[src/rtl/cpu_step_controller.sv]
// cpu_step_controller: generates the single-cycle MIPS datapath clock from
// realclock. Supports free-run at a divided rate, debounced single-step,
// external halt and a PC breakpoint, and counts retired cpu_clk cycles.
//
// state | meaning
// ------+-----------------------------------------------------------------
// IDLE  | cpu_clk held low; waiting for run_mode or a step press
// RUN   | free-running cpu_clk, DIV_COUNT cycles per half-period
// STEP  | one cpu_clk high pulse of DIV_COUNT cycles, then back to IDLE
// HALT  | stopped by halt_req or breakpoint; a step press steps past it
module cpu_step_controller #(
   parameter int DIV_COUNT       = 50000000,
   parameter int DEBOUNCE_CYCLES = 500000
) (
   input  logic        realclock,
   input  logic        reset,
   input  logic        run_mode,
   input  logic        step_btn,
   input  logic        halt_req,
   input  logic        bp_enable,
   input  logic [31:0] bp_addr,
   input  logic [31:0] pc,
   output logic        cpu_clk,
   output logic        cpu_tick,
   output logic [1:0]  state,
   output logic        halted,
   output logic [31:0] cycle_count
);

   localparam int DIV_W = (DIV_COUNT > 2) ? $clog2(DIV_COUNT) : 1;
   localparam int DEB_W = (DEBOUNCE_CYCLES > 2) ? $clog2(DEBOUNCE_CYCLES) : 1;
   localparam logic [DIV_W-1:0] DIV_LAST = DIV_W'(DIV_COUNT - 1);
   localparam logic [DEB_W-1:0] DEB_LAST = DEB_W'(DEBOUNCE_CYCLES - 1);

   typedef enum logic [1:0] {
      IDLE = 2'b00,
      RUN  = 2'b01,
      STEP = 2'b10,
      HALT = 2'b11
   } state_t;

   state_t            state_q, state_d;
   logic              cpu_clk_q, cpu_clk_d;
   logic              cpu_tick_q, cpu_tick_d;
   logic              halted_q, halted_d;
   logic [31:0]       cycle_count_q, cycle_count_d;
   logic [DIV_W-1:0]  div_cnt_q, div_cnt_d;

   logic              sync1_q, sync1_d;
   logic              sync2_q, sync2_d;
   logic              deb_level_q, deb_level_d;
   logic [DEB_W-1:0]  deb_cnt_q, deb_cnt_d;
   logic              step_pulse_q, step_pulse_d;

   logic              div_term;
   logic              bp_hit;
   logic              rise;

   // Synchronize the pushbutton and accept a level change only after it has
   // been stable for DEBOUNCE_CYCLES samples; emit a pulse on each press.
   always_comb begin
      sync1_d      = step_btn;
      sync2_d      = sync1_q;
      deb_level_d  = deb_level_q;
      deb_cnt_d    = deb_cnt_q;
      step_pulse_d = 1'b0;
      if (sync2_q == deb_level_q) begin
         deb_cnt_d = '0;
      end else if (deb_cnt_q == DEB_LAST) begin
         deb_cnt_d    = '0;
         deb_level_d  = ~deb_level_q;
         step_pulse_d = ~deb_level_q;
      end else begin
         deb_cnt_d = deb_cnt_q + 1'b1;
      end
   end

   // Next-state, divider and clock-edge decisions for the sequencer.
   always_comb begin
      state_d   = state_q;
      cpu_clk_d = cpu_clk_q;
      div_cnt_d = div_cnt_q;
      rise      = 1'b0;
      div_term  = (div_cnt_q == DIV_LAST);
      bp_hit    = bp_enable && (pc == bp_addr);

      case (state_q)
         IDLE: begin
            cpu_clk_d = 1'b0;
            if (run_mode && !halt_req) begin
               state_d   = RUN;
               div_cnt_d = '0;
            end else if (step_pulse_q) begin
               state_d   = STEP;
               div_cnt_d = '0;
               rise      = 1'b1;
            end
         end
         RUN: begin
            if (!div_term) begin
               div_cnt_d = div_cnt_q + 1'b1;
            end else begin
               div_cnt_d = '0;
               // Controls are only sampled at the end of a low phase so a
               // high phase always runs to completion.
               if (cpu_clk_q) begin
                  cpu_clk_d = 1'b0;
               end else if (halt_req) begin
                  state_d = HALT;
               end else if (bp_hit) begin
                  state_d = HALT;
               end else if (!run_mode) begin
                  state_d = IDLE;
               end else begin
                  rise = 1'b1;
               end
            end
         end
         STEP: begin
            if (div_term) begin
               div_cnt_d = '0;
               cpu_clk_d = 1'b0;
               state_d   = IDLE;
            end else begin
               div_cnt_d = div_cnt_q + 1'b1;
            end
         end
         HALT: begin
            cpu_clk_d = 1'b0;
            if (step_pulse_q) begin
               state_d   = STEP;
               div_cnt_d = '0;
               rise      = 1'b1;
            end else if (!run_mode) begin
               state_d = IDLE;
            end
         end
         default: begin
            state_d   = IDLE;
            cpu_clk_d = 1'b0;
         end
      endcase

      if (rise) begin
         cpu_clk_d = 1'b1;
      end
      cpu_tick_d    = rise;
      cycle_count_d = cycle_count_q + 32'(rise);
      halted_d      = (state_d == HALT);
   end

   // Sequencer registers; reset also forces cpu_clk low mid high-phase.
   always_ff @(posedge realclock) begin
      if (reset) begin
         state_q       <= IDLE;
         cpu_clk_q     <= 1'b0;
         cpu_tick_q    <= 1'b0;
         halted_q      <= 1'b0;
         cycle_count_q <= '0;
         div_cnt_q     <= '0;
      end else begin
         state_q       <= state_d;
         cpu_clk_q     <= cpu_clk_d;
         cpu_tick_q    <= cpu_tick_d;
         halted_q      <= halted_d;
         cycle_count_q <= cycle_count_d;
         div_cnt_q     <= div_cnt_d;
      end
   end

   // Pushbutton synchronizer and debounce registers.
   always_ff @(posedge realclock) begin
      if (reset) begin
         sync1_q      <= 1'b0;
         sync2_q      <= 1'b0;
         deb_level_q  <= 1'b0;
         deb_cnt_q    <= '0;
         step_pulse_q <= 1'b0;
      end else begin
         sync1_q      <= sync1_d;
         sync2_q      <= sync2_d;
         deb_level_q  <= deb_level_d;
         deb_cnt_q    <= deb_cnt_d;
         step_pulse_q <= step_pulse_d;
      end
   end

   assign cpu_clk     = cpu_clk_q;
   assign cpu_tick    = cpu_tick_q;
   assign state       = state_q;
   assign halted      = halted_q;
   assign cycle_count = cycle_count_q;

endmodule

[config.mk]
export PLATFORM = asap7
export DESIGN_NAME = cpu_step_controller
export DESIGN_NICKNAME = d
export VERILOG_FILES = /design/src/rtl/cpu_step_controller.sv
export SDC_FILE = /design/constraint.sdc
export NUM_CORES = 1
export LEC_CHECK = 0
export BUFFER_PORTS_ARGS = -buffer_cell BUFx2_ASAP7_75t_R
export CAP_MARGIN = 20
export CORE_ASPECT_RATIO = 1.4
export CORE_MARGIN = 1
export CORE_UTILIZATION = 61
export CORNER = WC
export DETAILED_ROUTE_END_ITERATION = 10
export GPL_TIMING_DRIVEN = 0
export PLACE_DENSITY = 0.95
export SETUP_SLACK_MARGIN = 20.0
export SYNTH_ARGS = -nofsm -noshare
export SYNTH_HDL_FRONTEND = slang
export SYNTH_SLANG_ARGS = --single-unit
[constraint.sdc]
# times in ps, capacitances in fF
create_clock -name realclock -period 1230 [get_ports realclock]
set_input_delay 0 -clock realclock [delete_from_list [all_inputs] [get_ports realclock]]
set_output_delay 0 -clock realclock [all_outputs]
set_load 0.5 [all_outputs]
== After elaboration in Yosys (flattened, before gate mapping) ==
Index checks and enable logic that the tools add are counted.

* Bits in registers: 86
* Output and inout bits: 37
* Word-level logic and storage cells: 60

* Mux-type cells: 25
* Bitwise logic cells: 3
* Reductions and logical operators: 9
* Eq/ne operators: 9
* $add $sub $neg: 3

{| class="wikitable"
|+ Operator list
! operator !! count
|-
| $mux W26 || 3
|-
| $pmux W26 S3 || 1
|-
| $add A32 B1 Y32 || 1
|-
| $eq A32 B32 Y1 || 1
|-
| $add A26 B1 Y26 const B || 1
|-
| $eq A26 B26 Y1 const B || 1
|-
| $add A19 B1 Y19 const B || 1
|-
| $eq A19 B19 Y1 const B || 1
|-
| $mux W2 || 9
|-
| $mux W1 || 9
|-
| $pmux W2 S4 || 1
|-
| $eq A2 B2 Y1 const B || 3
|-
| $reduce_or A3 Y1 || 2
|-
| $reduce_or A2 Y1 || 2
|-
| $ne A3 B1 Y1 const B || 1
|-
| $not A1 Y1 || 3
|-
| $pmux W1 S3 || 1
|-
| $eq A2 B1 Y1 const B || 1
|-
| $logic_and A1 B1 Y1 || 2
|-
| $logic_not A2 Y1 || 1
|-
| $pmux W1 S2 || 1
|-
| $reduce_and A2 Y1 || 1
|-
| $eq A1 B1 Y1 || 1
|-
| $logic_not A1 Y1 || 1
|}

== Longest topological paths before layout ==
Gate-level depths: netlist of the first run.

* Depth in word-level cells: 8
* Mapped depth: 11
* Mapped depth without buffers: 8

== Least setup slack after synthesis of the first run ==
No wires, ideal clock.

* Path kind: register to register
* Start: reg deb_cnt_q[0]
* End: reg deb_cnt_q[18]
* Setup slack: 586.4 ps
* Stages on the path, launching flop included: 9
* Data arrival time: 615.5 ps
* Buffers on the path: 0
* Required time: 1201.8 ps
* Library setup time: 28.2 ps
* Path through: DFFHQNx1 -> OR5x1 -> OR3x1 -> OR5x1 -> OR3x1 -> OR4x1 -> OR3x1 -> XOR2x2 -> AND2x2

* Longest elaborated chain between the ends: 2

{| class="wikitable"
|+ RTL lines
! what !! RTL line !! source
|-
| from (decl) || 52 || <nowiki>logic [DEB_W-1:0] deb_cnt_q, deb_cnt_d;</nowiki>
|-
| from (signal assigned) || 183 || <nowiki>deb_cnt_q <= deb_cnt_d;</nowiki>
|-
| parallel branches: the longest is 2 deep, another holds $add A19 B1 Y19 || n/a ||
|}

Parallel ways; which one is timed is not known.
A chain may end at the register's enable or synchronous reset.

== Worst setup path in the final report of the first run ==
* Start: reg div_cnt_q[0]
* End: reg cycle_count_q[26], in the netlist cycle_count[26]

* Longest elaborated chain between the ends: 4

{| class="wikitable"
|+ RTL lines
! what !! RTL line !! source
|-
| from (decl) || 47 || <nowiki>logic [DIV_W-1:0] div_cnt_q, div_cnt_d;</nowiki>
|-
| from (signal assigned) || 167 || <nowiki>div_cnt_q <= div_cnt_d;</nowiki>
|-
| $eq A26 B26 Y1 || 84 || <nowiki>div_term = (div_cnt_q == DIV_LAST);</nowiki>
|-
| $mux W1 || 100 || <nowiki>if (!div_term) begin</nowiki>
|-
| $pmux W1 S3 || 87 || <nowiki>case (state_q)</nowiki>
|-
| $add A32 B1 Y32 || 148 || <nowiki>cycle_count_d = cycle_count_q + 32'(rise);</nowiki>
|-
| to (signal assigned) || 166 || <nowiki>cycle_count_q <= cycle_count_d;</nowiki>
|-
| to (decl) || 46 || <nowiki>logic [31:0] cycle_count_q, cycle_count_d;</nowiki>
|}

No other way between the ends.

==> results.json, run 1 <==
{
  "status": "finished clean",
  "max_cap_violations": 0,
  "via_per_inst": 7.16,
  "synth_comb_area_leader": "simple AND/OR/NAND/NOR gates",
  "crit_chain": "OR4x1 > OR4x1 > NOR2x1 > AND5x2 > AOI21x1 > AO211x2 > BUFx6f > OR4x1 > OA211x2 > BUFx2",
  "cts.clk_slew.worst_paths_ps": 39,
  "cpMostUsedCell": "OR4x1",
  "grt_max_degree": 14,
  "vias": 5761,
  "clockBufferDepth": 2,
  "drtIter0Drc": 168,
  "drv_slew": 0,
  "async_flop_share_pct": 0,
  "finalCritPeriodShare_pct": 55.8,
  "max_freq_mhz": 1460,
  "ant_nets": 0,
  "wl_per_cell_um": 1.95,
  "synth.cell_area_um2": 72.0,
  "cp-end-kind": "flip-flop",
  "r2r_end": "cycle_count[26]$_SDFF_PP0_",
  "grt_util_all_layers_pct": 11.4,
  "fin_area_um2": 85.0,
  "power_leakage_uw": 1.07,
  "whs_path_depth": 5,
  "cts_tree": "done",
  "setup_tns_ps": 0,
  "rsz0062_at_grt": "false",
  "cp.required_ps": 1322,
  "ys_top_cells_by_count": "INVx1, DFFHQNx1, OR3x1",
  "min_to": "sync1_q$_SDFF_PP0_",
  "r2r-start": "div_cnt_q[0]$_SDFF_PP0_",
  "grt-ovfl-total": 0,
  "grt_pass1_wl_mm": 2.53,
  "htree_levels": 3,
  "worstMarginPinSlew_ps": 143,
  "ys_ff_latch": 86,
  "diodes": 0,
  "port_buffers": 105,
  "hp-start": "step_btn",
  "regArea_um2": 25.1,
  "synthAdderAreaFrac_pct": 0,
  "critPathArrivalTime_ps": 779,
  "ys_warn_count": 1,
  "powerDensity_mw_per_mm2": 1480,
  "drive_above_1_share_pct": 36.8,
  "synth-seq-area-share_pct": 34.8,
  "root_buffer": "BUFx4",
  "crit_family": "simple AND/OR/NAND/NOR gates",
  "ff2ff_path_depth": 10,
  "synth-simple-area-share_pct": 28.6,
  "synthDistinctLibCells": 34,
  "drc": 0,
  "synth_top_cell_by_area": "DFFHQNx1",
  "synth_xor_area_share_pct": 5.57,
  "grt_pass1_vias": 5646,
  "final.min_clock_period_ps": 686,
  "setup_violations": 0,
  "hold_class": "in2reg",
  "regToRegSetupSlack_ps": 544,
  "ioPinCount": 107,
  "worst_setup_path_start_kind": "flip-flop",
  "ys.flop_type": "DFFHQNx1",
  "dr.pass1.iters": 4,
  "die_h_um": 14.9,
  "clock_latency_ps": 95,
  "crit_path_max_incr_delay_ps": 113,
  "synth_compound_area_share_pct": 21.6,
  "start_util_pct": 62.2,
  "netlist.area_leader.share_pct": 34.8,
  "drt-total-wl_mm": 1.57,
  "coreArea_um2": 116,
  "die-area_um2": 166,
  "vdd.ir_drop.worst_v": 0.000737,
  "synth_nets": 653,
  "cts_resized": 0,
  "hold_violations": 0,
  "max-slew-margin-rel_pct": 55.3,
  "nFillCells": 503,
  "skew_ps": 6.58,
  "synth_most_common_cell": "INVx1",
  "multi_input_area_um2": 40.2,
  "cp_slowest_cell": "DFFHQNx1",
  "hpwl_mm": 1.24,
  "syn_avg_cell_area_um2": 0.124,
  "critPathBufInv": 2,
  "row_count": 47,
  "area_growth_pct": 18.0,
  "synth_area_leaders": "DFFHQNx1, INVx1, OR3x1",
  "cts_sinks": 86,
  "die_w_um": 11.2,
  "gp_congestion": 0.559,
  "dpl_cell_area_um2": 82.4,
  "final_nets": 777,
  "synthCells": 583,
  "cts_made_buffers": 9,
  "worstSetupPathType": "reg2reg",
  "cp_max_fo": 10
}
==> cell usage in the layout (no fill, tap or decap), types with 14 or more instances in the layout <==
cell type and n:
DFFHQNx1 86, XOR2x2 19, OR4x1 35, AOI21x1 19, BUFx2 147, AND2x2 19
OA211x2 14, NAND2x1 25, AND3x1 28, NOR2x1 24, INVx1 88, OR3x1 42
AO21x1 30, OR2x2 15, OA21x2 19, OAI21x1 16
==> worst register-to-register path, delay by kind of cell (launching register included) <==
kind	cells	stage delay (ps)
DFF	1	113
AOI/OAI and AO/OA	3	140
buffers and inverters	2	67
and+or+nand+nor	5	364
==> state kept, by name (all words and copies together), names as in the netlist <==
| signal | flops |
|---|---|
| cycle_count | 32 |
| div_cnt_q | 26 |
| deb_cnt_q | 19 |
| state | 2 |
| cpu_clk | 1 |
| cpu_tick | 1 |
| deb_level_q | 1 |
| halted | 1 |
| step_pulse_q | 1 |
| sync1_q | 1 |
| sync2_q | 1 |
==> worst max-delay path by stage <==
stage | from | endpoint | cells after the start
floorplan | deb_cnt_q[0]$_SDFF_PP0_ | deb_cnt_q[18]$_SDFF_PP0_ | 8
global placement | div_cnt_q[0]$_SDFF_PP0_ | cycle_count[17]$_SDFF_PP0_ | 10
detailed placement | deb_cnt_q[0]$_SDFF_PP0_ | deb_cnt_q[18]$_SDFF_PP0_ | 8
CTS | div_cnt_q[0]$_SDFF_PP0_ | cycle_count[17]$_SDFF_PP0_ | 10
global route | div_cnt_q[0]$_SDFF_PP0_ | cycle_count[2]$_SDFF_PP0_ | 10
finish | div_cnt_q[0]$_SDFF_PP0_ | cycle_count[26]$_SDFF_PP0_ | 10
==> area by class of cell <==
type | count | area share, %
clock buffers | 14 | 2.25
repair buffers | 113 | 9.69
well taps | 94 | 3.23
clock inverters | 1 | 0.0858
multi-input cells | 371 | 47.3
flip-flops and latches | 86 | 29.5
plain buffers | 37 | 3.29
inverters | 89 | 4.67
==> per-layer routing <==
layer  wire [µm]  GRT usage (%)
M4           190           4.75
M6             0              0
M3           865           26.2
M5            37           3.38
M7             0              0
M2           475           20.6
==> power breakdown <==
group,internal [µW],leakage [µW],total (µW),switching [µW]
combinational,7.32,0.818,15.0,6.86
clock,23.1,0.0357,44.8,21.7
sequential,65.0,0.216,65.6,0.351
==> metrics by stage <==
step / power (µW) / setup slack (ps) / hold slack [ps] / instances / utilization, %
2_1_floorplan: 78.0 / 586 / 9.63 / 583 / -
3_3_place_gp: 82.5 / 563 / 35.5 / 782 / 71.2
3_5_place_dp: 82.9 / 557 / 35.4 / 782 / 71.2
4_1_cts: 125 / 551 / 9.31 / 805 / 73.4
5_1_grt: 128 / 529 / 7.44 / 805 / 73.4
6_report: 125 / 544 / 10.6 / 805 / 73.4
==> cells by family (layout without fill, tap and decap cells) <==
kind of cell / count (synthesis) / in the layout
buf+inv: 126 / 254
flops: 86 / 86
xor+xnor: 25 / 25
simple gates: 216 / 216
compound gates: 130 / 130
==> timing repair <==
item | 4_1_cts | 5_1_grt
setup buffers | 0 | 0
endpoints found under the hold margin | 9 | 0
hold buffers | 8 | 0
Note: power is estimated with default switching activity, not from simulation.
==> run 2, diff against run 1 <==
--- a/config.mk
+++ b/config.mk
@@ -9,11 +9,11 @@
 export CAP_MARGIN = 20
 export CORE_ASPECT_RATIO = 1.4
 export CORE_MARGIN = 1
-export CORE_UTILIZATION = 61
+export CORE_UTILIZATION = 57
 export CORNER = WC
 export DETAILED_ROUTE_END_ITERATION = 10
 export GPL_TIMING_DRIVEN = 0
-export PLACE_DENSITY = 0.95
+export PLACE_DENSITY = 0.91
 export SETUP_SLACK_MARGIN = 20.0
 export SYNTH_ARGS = -nofsm -noshare
 export SYNTH_HDL_FRONTEND = slang
==> constraint.sdc (replaced) <==
# times in ps, capacitances in fF
create_clock -name realclock -period 705 [get_ports realclock]
set_input_delay 0 -clock realclock [delete_from_list [all_inputs] [get_ports realclock]]
set_output_delay 0 -clock realclock [all_outputs]
set_load 0.5 [all_outputs]
==> run 2 against run 1 <==
Flip-flop and latch count unchanged. Maximum frequency increased by 2.9%. Clock power increased by 120%. Routed wire length decreased by 2.4%. Worst hold slack improved by 2.4 ps. Utilization decreased by 2.7 points. Power increased by 90%. Global-route usage decreased by 0.77 points. Worst setup slack got worse by 510 ps. Critical path type unchanged. Critical endpoint is now deb_cnt_q[18]$_SDFF_PP0_.
==> results.json, run 2 (same netlist as run 1, synthesis figures left out) <==
{
  "dr.pass1.iters": 4,
  "dpl_cell_area_um2": 82.5,
  "wl_per_cell_um": 1.87,
  "hpwl_mm": 1.19,
  "stdcell_count": 818,
  "wl_m2_um": 478,
  "root_buffer": "BUFx4",
  "grt-ovfl-total": 0,
  "hold_violations": 0,
  "ant_nets": 0,
  "final.min_clock_period_ps": 667,
  "switching_share_pct": 21.7,
  "rsz0062_at_grt": "false",
  "r2r_end": "deb_cnt_q[18]$_SDFF_PP0_",
  "cp_max_fo": 5,
  "worst_setup_path_start_kind": "flip-flop",
  "grt_pass1_wl_mm": 2.49,
  "worstMarginPinSlew_ps": 129,
  "largest_reg_flops": 32,
  "gp_congestion": 0.555,
  "drt-total-wl_mm": 1.53,
  "cp.required_ps": 780,
  "coreArea_um2": 122,
  "grt_pass1_vias": 5510,
  "drive_above_1_share_pct": 38.0,
  "p_int_uw": 185,
  "worst_slack_ps": 37.8,
  "die-area_um2": 176,
  "vdd.ir_drop.worst_v": 0.00159,
  "max_cap_violations": 0,
  "clockBufferDepth": 2,
  "final_cell_mix": "BUFx2, INVx1, DFFHQNx1",
  "max-slew-margin-rel_pct": 59.8,
  "ioPinCount": 107,
  "whs_path_depth": 5,
  "htree_levels": 3,
  "wl_m3_um": 816,
  "grt_util_all_layers_pct": 10.6,
  "via_per_inst": 7.01,
  "die_h_um": 15.3,
  "combPwrFrac_pct": 10.9,
  "power_switching_uw": 51.6,
  "max_freq_mhz": 1500,
  "cts_sinks": 86,
  "regToRegSetupSlack_ps": 38,
  "vias": 5738,
  "maxUsedRoutingLayer": "M5",
  "hp-start": "halt_req",
  "cts_tree": "done",
  "p_clk_share_pct": 41.2,
  "critPathArrivalTime_ps": 742,
  "drv_slew": 0,
  "hold_class": "in2reg",
  "die_w_um": 11.5,
  "fin_area_um2": 86.5,
  "ff2ff_path_depth": 8,
  "cts.clk_slew.worst_paths_ps": 42,
  "drc": 0,
  "grt_max_degree": 15,
  "min_to": "state[0]$_SDFF_PP0_",
  "mostFrequentLayoutCell": "BUFx2",
  "status": "finished clean",
  "hold_ws_ps": 13.0,
  "row_count": 48,
  "power_leakage_uw": 1.10,
  "seq_power_share_pct": 47.9,
  "cp-end-kind": "flip-flop",
  "r2r-start": "deb_cnt_q[4]$_SDFF_PP0_",
  "area_growth_pct": 20.2,
  "dp_cells": 784,
  "worstSetupPathType": "reg2reg",
  "setup_tns_ps": 0,
  "diodes": 0,
  "port_buffers": 105,
  "wl_m4_um": 204,
  "preCtsSetupSlack_ps": 27.1,
  "final_nets": 788,
  "setup_violations": 0,
  "start_util_pct": 58.8,
  "skew_ps": 7.95,
  "cts_made_buffers": 9,
  "finalCritPeriodShare_pct": 94.6,
  "powerDensity_mw_per_mm2": 2750,
  "drtIter0Drc": 149,
  "clock_latency_ps": 94
}
==> run 2: changes by cell type in the layout (fill, tap and decap cells not counted) <==
cell,change
BUFx2,+10
OR4x1,-1
BUFx4f,-2
INVx5,+1
INVx3,-1
BUFx24,+2
OR4x2,+1
BUFx3,+1
==> run 2: critical path: stages (launching register included) <==
cell      delay (ps)
DFFHQNx1          95
OR5x1             94
OR3x1             72
OR5x1             96
OR3x1             70
OR4x1             81
OR3x1             57
XOR2x2            53
AND2x2            28
==> run 2: area by class of cell <==
type | instances | area (µm²)
well taps | 96 | 2.80
repair buffers | 124 | 9.04
clock buffers | 14 | 2.55
fillers | 591 | 35.9
flip-flops and latches | 86 | 25.1
plain buffers | 37 | 2.81
clock inverters | 1 | 0.102
multi-input cells | 371 | 40.2
inverters | 89 | 3.97
==> run 2: stage by stage <==
step / util, % / power [µW]
final: 70.7 / 238
after floorplan: - / 135
after global placement: 67.3 / 143
after CTS: 70.0 / 238
after global routing: 70.7 / 242
after detailed placement: 67.3 / 144
==> run 2: how the worst max path moves through the flow <==
stage	start	to	slack (ps)	depth (start not counted)
3_5_place_dp	deb_cnt_q[0]$_SDFF_PP0_	deb_cnt_q[18]$_SDFF_PP0_	27	8
6_report	deb_cnt_q[4]$_SDFF_PP0_	deb_cnt_q[18]$_SDFF_PP0_	38	8
5_1_grt	deb_cnt_q[4]$_SDFF_PP0_	deb_cnt_q[18]$_SDFF_PP0_	23	8
4_1_cts	div_cnt_q[0]$_SDFF_PP0_	cycle_count[2]$_SDFF_PP0_	24	10
2_1_floorplan	deb_cnt_q[0]$_SDFF_PP0_	deb_cnt_q[18]$_SDFF_PP0_	61	8
3_3_place_gp	div_cnt_q[0]$_SDFF_PP0_	cycle_count[2]$_SDFF_PP0_	39	10
==> run 2: metal layers <==
metal  up-vias  global-route usage [%]
M1        2284                       -
M2        3025                    19.9
M3         397                    24.2
M4          32                    4.72
M5           0                    2.64
M6           0                       0
M7           -                       0
==> run 2: timing repair <==
action	4_1_cts	5_1_grt
endpoints found under the hold margin	9	0
hold buffers	8	0
resized for setup	0	2
setup buffers	0	11
endpoints found under the setup margin	0	12
==> run 2: power by group through the flow <==
stage          Clock (µW)  Combinational, µW  Sequential [µW]
5_1_grt               101               26.9              114
2_1_floorplan           0               16.3              119
6_report             97.8               25.9              114
4_1_cts              98.3               25.3              114
3_3_place_gp            0               24.1              119
3_5_place_dp            0               24.6              119
